## config.mk

```make
export PLATFORM = ihp-sg13g2
export DESIGN_NAME = conv_enc_punct
export DESIGN_NICKNAME = d
export VERILOG_FILES = /design/src/rtl/conv_enc_punct.sv
export SDC_FILE = /design/constraint.sdc
export NUM_CORES = 1
export LEC_CHECK = 0
export ABC_AREA = 1
export BUFFER_PORTS_ARGS = -buffer_cell sg13g2_buf_2
export CAP_MARGIN = 30
export CORE_MARGIN = 18
export CORE_UTILIZATION = 40
export DETAILED_ROUTE_END_ITERATION = 7
export GPL_TIMING_DRIVEN = 0
export MAX_ROUTING_LAYER = Metal4
export SETUP_SLACK_MARGIN = 0.4
export SLEW_MARGIN = 5
export SYNTH_ARGS = -nofsm -noshare
export SYNTH_HDL_FRONTEND = slang
export SYNTH_SLANG_ARGS = --single-unit
export TNS_END_PERCENT = 100
```

## constraint.sdc

```tcl
create_clock -name sys_clk -period 1.6 [get_ports sys_clk]
set_clock_uncertainty 0.05 [all_clocks]
set_input_delay 0.16 -clock sys_clk [delete_from_list [all_inputs] [get_ports sys_clk]]
set_output_delay 0.16 -clock sys_clk [all_outputs]
set_load 0.05 [all_outputs]
```

## src/rtl/conv_enc_punct.sv

```systemverilog
// Rate-1/2 convolutional encoder with 1/2, 2/3 and 3/4 puncturing, frame delimiting and valid/ready flow control.
// Define CONV_ENC_TAIL_EN to append K-1 zero tail bits to every completed frame.
module conv_enc_punct #(
    parameter int unsigned    K  = 7,
    parameter logic [K-1:0]   G0 = 7'o133,
    parameter logic [K-1:0]   G1 = 7'o171
) (
    input  logic        sys_clk,
    input  logic        sys_rst,
    input  logic [1:0]  rate_i,
    input  logic        sof_i,
    input  logic        eof_i,
    input  logic        data_in,
    input  logic        data_valid_i,
    output logic        data_ready_o,
    output logic [1:0]  data_out,
    output logic [1:0]  data_mask_o,
    output logic        data_valid_o,
    output logic        data_last_o,
    input  logic        data_ready_i
);

    localparam int unsigned SR_W = K - 1;
    localparam int unsigned TC_W = (SR_W > 1) ? $clog2(SR_W) : 1;

    typedef enum logic [1:0] {
        S_IDLE = 2'd0,
        S_DATA = 2'd1,
        S_TAIL = 2'd2
    } state_t;

    state_t            r_state, w_state_nxt;
    logic [SR_W-1:0]   r_sr, w_sr_nxt, w_sr_use;
    logic [1:0]        r_p, w_p_nxt, w_p_use;
    logic [1:0]        r_rate, w_rate_nxt, w_rate_use;
    logic [1:0]        r_data, w_data_nxt;
    logic [1:0]        r_mask, w_mask_nxt;
    logic              r_valid, w_valid_nxt;
    logic              r_last, w_last_nxt;
    logic              w_load, w_accept, w_enc, w_bit, w_is_last;
`ifdef CONV_ENC_TAIL_EN
    logic [TC_W-1:0]   r_tcnt, w_tcnt_nxt;
`endif

    function automatic logic parity(input logic [K-1:0] g, input logic b, input logic [SR_W-1:0] sr);
        logic acc;
        acc = g[K-1] & b;
        for (int unsigned i = 0; i < SR_W; i++) begin
            acc = acc ^ (g[K-2-i] & sr[i]);
        end
        return acc;
    endfunction

    function automatic logic [1:0] punct_mask(input logic [1:0] rate, input logic [1:0] p);
        logic [1:0] m;
        m = 2'b11;
        if (rate == 2'b01) begin
            m = (p == 2'd0) ? 2'b11 : 2'b01;
        end else if (rate == 2'b10) begin
            m = (p == 2'd0) ? 2'b11 : ((p == 2'd1) ? 2'b01 : 2'b10);
        end
        return m;
    endfunction

    function automatic logic [1:0] punct_next(input logic [1:0] rate, input logic [1:0] p);
        logic [1:0] n;
        n = 2'd0;
        if (rate == 2'b01) begin
            n = (p == 2'd0) ? 2'd1 : 2'd0;
        end else if (rate == 2'b10) begin
            n = (p == 2'd2) ? 2'd0 : 2'(p + 2'd1);
        end
        return n;
    endfunction

    // Output register may load whenever it is empty or being drained this cycle.
    assign w_load = !r_valid || data_ready_i;
`ifdef CONV_ENC_TAIL_EN
    assign data_ready_o = (r_state != S_TAIL) && w_load;
`else
    assign data_ready_o = w_load;
`endif
    assign w_accept = data_valid_i && data_ready_o;

    assign data_out     = r_data;
    assign data_mask_o  = r_mask;
    assign data_valid_o = r_valid;
    assign data_last_o  = r_last;

    always_comb begin
        w_state_nxt = r_state;
        w_sr_nxt    = r_sr;
        w_p_nxt     = r_p;
        w_rate_nxt  = r_rate;
        w_data_nxt  = r_data;
        w_mask_nxt  = r_mask;
        w_valid_nxt = r_valid;
        w_last_nxt  = r_last;
        w_sr_use    = r_sr;
        w_p_use     = r_p;
        w_rate_use  = r_rate;
        w_enc       = 1'b0;
        w_bit       = 1'b0;
        w_is_last   = 1'b0;
`ifdef CONV_ENC_TAIL_EN
        w_tcnt_nxt  = r_tcnt;
`endif

        if (w_load) begin
            w_valid_nxt = 1'b0;
            w_data_nxt  = 2'b00;
            w_mask_nxt  = 2'b00;
            w_last_nxt  = 1'b0;
        end

        // A sof beat starts (or restarts) a frame from a cleared encoder in any accepting state.
        if (w_accept && (sof_i || (r_state == S_DATA))) begin
            w_enc = 1'b1;
            w_bit = data_in;
            if (sof_i) begin
                w_sr_use   = '0;
                w_p_use    = 2'd0;
                w_rate_use = (rate_i == 2'b11) ? 2'b00 : rate_i;
                w_rate_nxt = w_rate_use;
            end
            w_state_nxt = S_DATA;
            if (eof_i) begin
`ifdef CONV_ENC_TAIL_EN
                w_state_nxt = S_TAIL;
                w_tcnt_nxt  = '0;
`else
                w_state_nxt = S_IDLE;
                w_is_last   = 1'b1;
`endif
            end
        end

`ifdef CONV_ENC_TAIL_EN
        if ((r_state == S_TAIL) && w_load) begin
            w_enc = 1'b1;
            w_bit = 1'b0;
            if (r_tcnt == TC_W'(SR_W - 1)) begin
                w_is_last   = 1'b1;
                w_state_nxt = S_IDLE;
            end else begin
                w_tcnt_nxt  = TC_W'(r_tcnt + TC_W'(1));
            end
        end
`endif

        if (w_enc) begin
            w_data_nxt  = {parity(G1, w_bit, w_sr_use), parity(G0, w_bit, w_sr_use)};
            w_mask_nxt  = punct_mask(w_rate_use, w_p_use);
            w_valid_nxt = 1'b1;
            w_last_nxt  = w_is_last;
            w_sr_nxt    = {w_sr_use[SR_W-2:0], w_bit};
            w_p_nxt     = punct_next(w_rate_use, w_p_use);
            if (w_is_last) begin
                w_sr_nxt = '0;
                w_p_nxt  = 2'd0;
            end
        end
    end

    always_ff @(posedge sys_clk or posedge sys_rst) begin
        if (sys_rst) begin
            r_state <= S_IDLE;
            r_sr    <= '0;
            r_p     <= 2'd0;
            r_rate  <= 2'b00;
            r_data  <= 2'b00;
            r_mask  <= 2'b00;
            r_valid <= 1'b0;
            r_last  <= 1'b0;
        end else begin
            r_state <= w_state_nxt;
            r_sr    <= w_sr_nxt;
            r_p     <= w_p_nxt;
            r_rate  <= w_rate_nxt;
            r_data  <= w_data_nxt;
            r_mask  <= w_mask_nxt;
            r_valid <= w_valid_nxt;
            r_last  <= w_last_nxt;
        end
    end

`ifdef CONV_ENC_TAIL_EN
    always_ff @(posedge sys_clk or posedge sys_rst) begin
        if (sys_rst) begin
            r_tcnt <= '0;
        end else begin
            r_tcnt <= w_tcnt_nxt;
        end
    end
`endif

endmodule

```

==> results of run 1 <==
==> path summary, 6_finish.rpt <==
| kind | start | to | slack [ns] | cells past startpoint |
|---|---|---|---|---|
| worst min-delay path | eof_i | r_sr[0] | 0.07 | 2 |
| worst max register to register | r_state[0] | data_mask_o[1] | 0.40 | 10 |
| worst max-delay path | r_state[0] | data_mask_o[1] | 0.40 | 10 |
| max in group asynchronous | sys_rst | data_valid_o | 0.80 | 4 |
| min in group asynchronous | sys_rst | r_p[1] | 0.16 | 2 |
| worst min register to register | data_out[0] | data_out[0] | 0.25 | 2 |
==> cell type report <==
class / instances / area share
Sequential cell: 17 / 0.4253
Clock buffer: 5 / 0.02306
Clock inverter: 3 / 0.008303
Timing Repair Buffer: 30 / 0.1448
Multi-Input combinational cell: 71 / 0.3358
Buffer: 2 / 0.01568
Inverter: 16 / 0.04705
==> logic make-up after synthesis <==
group	share of synthesized area
AO/OA/AOI/OAI	0.08922
flip-flops	0.5252
AND/OR/NAND/NOR	0.2929
buffers and inverters	0.07437
XOR/XNOR	0.01831
==> stage by stage <==
step / hold WS [ns] / std cells / power (mW)
floorplan: 0.1916 / 106 / 0.8551
global placement: 0.2275 / 121 / 0.9087
detailed placement: 0.2350 / 125 / 0.9181
CTS: 0.06945 / 136 / 1.095
global route: 0.06700 / 144 / 1.161
finish: 0.07177 / 144 / 1.107
==> synth_stat cells <==
master	count	area (µm²)
xnor2_1	2	29.03
nor2_2	1	10.89
nand3b_1	2	25.40
nand4_1	1	10.89
dfrbpq_1	17	832.8
nor2_1	3	21.77
nand2_2	1	10.89
buf_8	1	23.59
nand2_1	25	181.4
inv_1	16	87.09
a22oi_1	1	10.85
nand3_1	15	136.1
nor2b_2	2	25.40
buf_1	1	7.258
nor3_1	3	27.22
a21o_1	1	12.70
o21ai_1	13	117.9
nand2b_2	1	14.52
==> state kept, by name (all words and copies together), names as in the netlist <==
name and flops:
r_sr 6, data_mask_o 2, data_out 2, r_p 2, r_rate 2, data_last_o 1
data_valid_o 1, r_state 1
==> report_power, final <==
part	switching, mW	internal, mW
clock	0.100	0.0678
combinational	0.153	0.0957
sequential	0.0252	0.665
total	0.278	0.829
==> what timing repair did <==
| item | CTS | global route |
|---|---|---|
| setup buffers | 3 | 8 |
| pin swaps | 2 | 3 |
| resized for setup | 6 | 5 |
| setup endpoints to repair | 6 | 8 |
| hold buffers | 0 | 0 |
==> worst max-delay path: stages, from the launching register on <==
cell	delay, ns
dfrbpq_2	0.20
nor2_2	0.04
nor2b_2	0.08
nand3_1	0.12
buf_8	0.11
buf_16	0.07
nand2_2	0.03
nor2b_2	0.13
nand3_1	0.13
nand2_1	0.06
o21ai_1	0.06
==> metal layers <==
metal   wire [µm]  track usage  vias to the layer above  part of all wire
Metal3       1282      0.06938                       16              0.45
Metal5          0            -                        -                 0
Metal4         52            0                        0             0.018
Metal2       1525       0.1242                      338              0.53
Metal1          -            -                      435                 -
==> impl_metrics.ini, run 1 <==
[timing]
fanout_violations = 0
setup_repair_after_global_routing_missed_its_margin = true
period_share = 0.7477
maxSlewHeadroom = 0.9033
finalSetupViolCount = 0
report.final.hold_viol_count = 0
maximum_clock_rate_mhz = 835.9
tns_ns = 0
slew_viol_final = 0
worst_slack_ns = 0.4037
period_minus_slack_ns = 1.196
worst_pin_slew_ns = 0.2424

[global_routing]
global_route_wire_length_before_repair_um = 4795
grt.overflow.total = 0
globalRouteTotalUtil = 0.06503
number_of_antenna_violations_at_the_first_check_in_global_routing = 0
via_count_of_the_first_global_routing_pass = 794
largest_net_degree_at_the_start_of_global_routing = 9

[clocking]
tritoncts = done
clock_path_buffers = 2
htree_levels = 2
clock_sinks = 17
cts_root_buffer = buf_2
cts_inserted_buffers = 5
cts.reportedPaths.clkPinSlew_ns = 0.06
worstSkewPairLatency_ns = 0.19

[final_layout]
proportion_of_layout_cells_with_a_drive_suffix_above_1 = 0.2708
finish.utilization = 0.5212
multi_input_comb_area_um2 = 660.4
nNetsFinal = 152
areaGrowthSynthToFinish_pct = 24.03
highest_count_cells_in_the_layout_ignoring_fill_and_taps = nand2_1 (21), buf_2 (21), inv_1 (16), nand3_1 (15), dfrbpq_1 (15)
layout.filler_cells = 225
seq_area_um2 = 836.4
final_cell_area_mm2 = 0.001967
diodes = 0

[yosys]
synthesized_cell_area_mm2 = 0.001586
syn-instance-count = 106
total_of_flip_flops_plus_latches_after_synthesis = 17
synth_seq_area_share = 0.5252
synthesis.yosys.warnings = 1
synthesis.nets = 115
avgSynthCellArea_um2 = 14.96
synth.lib_cells_used.distinct = 18

[routing]
drt_pass1_iterations = 4
vias_per_cell = 5.479
routed_wl_um = 2860
route.vias.total = 789
detail_route.iter0.violations = 45
postRouteAntennaNets = 0
drc_errors = 0
routedWlPerCell_um = 19.86

[floorplan]
placeableCoreArea_mm2 = 0.003774
die_width_um = 98.97
io_pins = 16
n_tap_cell = 0
die_y_um = 98.97
floorplan.initialDensity = 0.4202
std_cell_rows = 16
floorplan_die_area_mm2 = 0.009794

[status]
outcome = complete, no violations

[power]
pwr_density_cell_mw_per_mm2 = 562.9
p_leak_nw = 122.0
peakVddDrop_mv = 3.698

[critical_path]
worst-path-max-fanout = 7
critical_path_required_ns = 1.61
cp-end-kind = flop
crit_path_start_kind = flop
timing_worst_setup_path_type = reg2reg
worstPathArrival_ns = 1.21

[placed_design]
numPortBuffers = 15
detailedPlace.worstSlack_ns = 0.2418
dp.final_hpwl_um = 2196
routabilityCongestion = 0.5569
placedInstanceArea_mm2 = 0.001765

[min_path]
hold_path.class = in2reg

[flow_run]
drv.max_cap_violation_count = 0
No activity file was read; power rests on OpenSTA's default activity.
==> inputs of run 2 (changes only) <==
Settings changed: ABC_AREA 1 to 0.
Clock period 1.6 ns to 1 ns, I/O delays scaled along.
==> impl_metrics.ini, run 2 <==
[status]
outcome = finished, violations left
violations = setup timing

[timing]
whs_ns = 0.06195
slew_viol_final = 0
setup_repair_after_global_routing_missed_its_margin = true
worst_pin_slew_ns = 0.2423
report.final.hold_viol_count = 0
period_share = 1.044
worst_slack_ns = -0.04389
period_minus_slack_ns = 1.044
maxSlewHeadroom = 0.9034
maximum_clock_rate_mhz = 958.0
fanout_violations = 0
finalSetupViolCount = 9

[critical_path]
worstPathArrival_ns = 1.06
worst-path-max-fanout = 8
setup_slack_of_the_worst_register_to_register_path_ns = -0.04
crit_path_start_kind = flop
reg2reg_depth = 8
cp-end-kind = flop
timing_worst_setup_path_type = reg2reg
critical_path_required_ns = 1.02
worst_reg2reg_endpoint = r_sr[1]
worst_r2r_startpoint = data_valid_o
critPathLaunch = data_valid_o

[routing]
detail_route.iter0.violations = 89
postRouteAntennaNets = 0
vias_per_cell = 5.947
drt_pass1_iterations = 4
route.vias.total = 892
routed_wl_um = 3481
drc_errors = 0
routedWlPerCell_um = 23.21

[clocking]
clock_path_buffers = 2
tritoncts = done
clock_sinks = 17
htree_levels = 2
cts.reportedPaths.clkPinSlew_ns = 0.06
cts_root_buffer = buf_2
holdBufCountCts = 0
worstSkewPairLatency_ns = 0.20
cts_inserted_buffers = 5

[final_layout]
flip_flop_count_of_the_largest_register_all_copies_and_words_added = 6
largest-register = r_sr
proportion_of_layout_cells_with_a_drive_suffix_above_1 = 0.3133
layout.cells.most_common = buf_1
finish.utilization = 0.6203
layout.filler_cells = 194
highest_count_cells_in_the_layout_ignoring_fill_and_taps = buf_1 (20), o21ai_1 (14), buf_2 (14), inv_1 (12)
diodes = 0
areaGrowthSynthToFinish_pct = 45.37
nNetsFinal = 158

[yosys]
syn-instance-count = 99
synthesis.yosys.warnings = 1
synth_flop_cell = dfrbpq_1
synthesis.nets = 108
avgSynthCellArea_um2 = 16.64
synth.most_common_cell = dfrbpq_1
total_of_flip_flops_plus_latches_after_synthesis = 17
synth_top_cells_by_area = dfrbpq_1 (51%), o21ai_1 (7.7%), nand4_1 (4.6%), inv_1 (3.3%), buf_8 (2.9%)
synthesized_cell_area_mm2 = 0.001647
netlist.top_cell.by_area = dfrbpq_1
synth_seq_area_share = 0.5056
synthTopCellsByCount = dfrbpq_1 (17), o21ai_1 (14), inv_1 (10)
synth.lib_cells_used.distinct = 24
synthDominantCellAreaShare = 0.5056

[global_routing]
number_of_antenna_violations_at_the_first_check_in_global_routing = 0
globalRouteTotalUtil = 0.07419
layer_with_the_highest_usage = Metal2
via_count_of_the_first_global_routing_pass = 899
grt.overflow.total = 0
globalRoutemetal3Util = 0.07084
global_route_wire_length_before_repair_um = 5587
grt_use_metal4 = 0
grt.metal2_usage = 0.1528
largest_net_degree_at_the_start_of_global_routing = 9

[placed_design]
dp.final_hpwl_um = 2375
routabilityCongestion = 0.5600
detailedPlace.worstSlack_ns = -0.3490
numPortBuffers = 15

[floorplan]
placeableCoreArea_mm2 = 0.003861
io_pins = 16
die_y_um = 100.2
n_tap_cell = 0
std_cell_rows = 16
floorplan.initialDensity = 0.4267
floorplan_die_area_mm2 = 0.01004
die_width_um = 100.2

[power]
p_leak_nw = 113.4
peakVddDrop_mv = 6.931
pwr_density_cell_mw_per_mm2 = 790.6

[flow_run]
drv.max_cap_violation_count = 0

[min_path]
hold_path.class = in2async
-- run 2: changes by cell type after synthesis, sizes merged, moves of 3 or more --
cell,previous run,this run
nand2,26,4
nand3,15,5
nand4,1,7
inv,16,11
nor2b,2,6
nor4,0,4
a22oi,1,4
-- run 2: per-layer routing --
layer   up-vias  wire [µm]
Metal1      459          -
Metal2      400       1929
Metal3       33       1370
Metal4        0        181
Metal5        -          0
-- run 2: worst max path at each step --
stage / endpoint / slack (ns)
detailed placement: r_sr[5] / -0.35
global route: r_sr[1] / -0.10
floorplan: data_out[0] / -0.005
CTS: r_sr[1] / -0.05
global placement: r_sr[1] / 0.03
finish: r_sr[1] / -0.04
-- run 2: worst max-delay path, cell delays in order (launching register included) --
cell	delay (ns)
dfrbpq_2	0.19
nor2b_2	0.10
buf_8	0.09
buf_16	0.07
nor2_2	0.11
buf_8	0.11
buf_16	0.07
nand3_1	0.07
o21ai_1	0.05
-- run 2: per-stage QoR --
step	cell area (µm²)	std cells	TNS, ns	power, mW
after floorplan	1662	99	-0.009767	1.321
after global placement	1798	114	0	1.406
after detailed placement	1834	119	-2.349	1.423
after CTS	2275	145	-0.1630	1.858
after global routing	2395	150	-0.8978	1.980
final	2395	150	-0.2350	1.894
-- run 2: power by group --
| part | switching [mW] | internal [mW] |
|---|---|---|
| clock network | 0.161 | 0.108 |
| logic | 0.243 | 0.295 |
| registers | 0.0464 | 1.04 |
-- run 2: area by class of cell --
| type | count | area, µm² | share of cell area |
|---|---|---|---|
| Inverter | 11 | 67.13 | 0.02803 |
| Timing Repair Buffer | 43 | 626.0 | 0.2614 |
| Clock inverter | 3 | 16.33 | 0.006818 |
| Multi-Input combinational cell | 67 | 711.2 | 0.2970 |
| Sequential cell | 17 | 843.7 | 0.3523 |
| Clock buffer | 5 | 45.36 | 0.01894 |
| Buffer | 4 | 85.28 | 0.03561 |
-- run 2: what timing repair did --
action / CTS / global route
setup endpoints to repair: 24 / 24
setup buffers: 18 / 5
pin swaps: 10 / 6
gates resized for setup: 32 / 7
-- run 2: logic make-up after synthesis --
logic type / Yosys count / share of synthesized area
DFF: 17 / 0.5056
xor gates and xnor gates: 4 / 0.03525
buffers and inverters: 15 / 0.08371
and+or+nand+nor: 41 / 0.2346
muxes: 2 / 0.02203
AOI/OAI and AO/OA: 20 / 0.1189
==> inputs of run 3 (changes only) <==
Settings changed: ABC_AREA 0 to 1, CORE_AREA set to 18 18 81 84, CORE_MARGIN 18 to not set, CORE_UTILIZATION 40 to not set, DIE_AREA set to 0 0 99 102.
==> impl_metrics.ini, run 3 (synthesis gave the netlist of run 1 again) <==
[critical_path]
cpMaxStageDelayCell = dfrbpq_2
crit_chain = nor2_2 > nor2b_2 > buf_1 > nand2_2 > nor2_2 > nand3_1 > o21ai_1 > nand4_1 > nand2_1 > o21ai_1
crit_path_start_kind = flop
setup_slack_of_the_worst_register_to_register_path_ns = -0.21
worst_r2r_startpoint = r_state[0]
worstPathArrival_ns = 1.23
worst-path-max-fanout = 5
timing_worst_setup_path_type = reg2reg
critical_path_required_ns = 1.02
cpPeakStageDelay_ns = 0.20
critPathLaunch = r_state[0]
cp-end-kind = flop

[clocking]
htree_levels = 2
cts.reportedPaths.clkPinSlew_ns = 0.06
clock_path_buffers = 2
worstSkewPairLatency_ns = 0.19
tritoncts = done
holdBufCountCts = 0
clock_sinks = 17
cts_root_buffer = buf_2
cts_inserted_buffers = 5

[timing]
fanout_violations = 0
worst_slack_ns = -0.2082
maxSlewHeadroom = 0.9018
period_share = 1.208
slew_viol_final = 0
worst_pin_slew_ns = 0.2461
setup_repair_after_global_routing_missed_its_margin = true
report.final.hold_viol_count = 0
period_minus_slack_ns = 1.208
maximum_clock_rate_mhz = 827.7
finalSetupViolCount = 17

[final_layout]
highest_count_cells_in_the_layout_ignoring_fill_and_taps = buf_1 (29), buf_2 (19), nand2_1 (16), nand3_1 (15)
largest-register = r_sr
diodes = 0
nNetsFinal = 177
layout.cells.non_filler = 169
areaGrowthSynthToFinish_pct = 51.94
flip_flop_count_of_the_largest_register_all_copies_and_words_added = 6
layout.cells.most_common = buf_1
proportion_of_layout_cells_with_a_drive_suffix_above_1 = 0.3728

[floorplan]
n_tap_cell = 0
placeableCoreArea_mm2 = 0.004010
floorplan_die_area_mm2 = 0.01010
io_pins = 16
floorplan.initialDensity = 0.3955
die_y_um = 102
std_cell_rows = 17
die_width_um = 99

[power]
power.clock.fraction = 0.135
peakVddDrop_mv = 4.391
cellInternalPower_mw = 1.486
netSwitchingPower_uw = 501.3
power_switching_share = 0.2522
combinational_share_of_power = 0.301
seq_power_share = 0.565
pwr_density_cell_mw_per_mm2 = 824.9
p_leak_nw = 118.7

[routing]
route.vias.total = 915
drc_errors = 0
detail_route.iter0.violations = 65
drt_pass1_iterations = 4
routed_wl_um = 3599
postRouteAntennaNets = 0
routedWlPerCell_um = 21.30
vias_per_cell = 5.414

[status]
outcome = finished, violations left
violations = setup timing

[flow_run]
drv.max_cap_violation_count = 0

[placed_design]
numPortBuffers = 15
routabilityCongestion = 0.5655
dp.final_hpwl_um = 2221
place_inst = 125
detailedPlace.worstSlack_ns = -0.3317

[min_path]
worst_hold_startpoint = eof_i
hold_path.class = in2reg

[global_routing]
global_route_wire_length_before_repair_um = 5486
number_of_antenna_violations_at_the_first_check_in_global_routing = 0
grt.overflow.total = 0
globalRouteTotalUtil = 0.07041
largest_net_degree_at_the_start_of_global_routing = 9
via_count_of_the_first_global_routing_pass = 857
[run 3: critical path, delay by kind of cell (launching register included)]
kind | cells | cell delay, ns
AND/OR/NAND/NOR | 7 | 0.56
flip-flops | 1 | 0.20
AO/OA/AOI/OAI | 2 | 0.18
buffers and inverters | 1 | 0.10
[run 3: cell type report]
class / count / area (µm²)
buffer: 2 / 47.17
clock buffer: 5 / 45.36
clock inverter: 3 / 16.33
fill: 215 / 1600
inverter: 16 / 108.9
multi-input combinational: 71 / 682.2
sequential: 17 / 845.5
timing repair buffer: 55 / 664.1
[run 3: final timing paths]
path | depth (start not counted) | end
setup / recovery | 10 | data_mask_o[0]
hold / removal | 2 | r_sr[0]
setup reg to reg | 10 | data_mask_o[0]
hold reg to reg | 2 | r_sr[3]
max in group asynchronous | 4 | data_mask_o[0]
min in group asynchronous | 2 | r_rate[1]
[run 3: repair_timing]
action,4_1_cts,5_1_grt
gates resized for setup,41,11
pin swaps,13,14
setup buffers,23,13
setup endpoints to repair,32,24
gates cloned,0,0
[run 3: per-layer routing]
metal	wire (µm)	vias up	global-route usage
Metal3	1230	28	0.06540
Metal2	2266	403	0.1472
Metal1	-	484	-
Metal5	0	-	-
Metal4	102	0	0
[run 3: per-stage QoR]
stage          instance area, µm²  hold WS, ns  utilization  TNS (ns)  power (mW)
2_1_floorplan                1626       0.1309            -    -1.303       1.382
3_3_place_gp                 1762       0.2214       0.4394   -0.6922       1.470
3_5_place_dp                 1791       0.2283       0.4466    -2.500       1.486
4_1_cts                      2253      0.02784       0.5620    -1.497       1.929
5_1_grt                      2410      0.01648       0.6009    -3.958       2.077
6_report                     2410      0.03548       0.6009    -2.704       1.988
[run 3: power groups by stage]
stage	sequential, mW	combinational (mW)	clock (mW)
2_1_floorplan	1.18	0.205	0
3_3_place_gp	1.11	0.356	0
3_5_place_dp	1.12	0.367	0
4_1_cts	1.12	0.538	0.273
5_1_grt	1.13	0.649	0.301
6_report	1.12	0.598	0.268
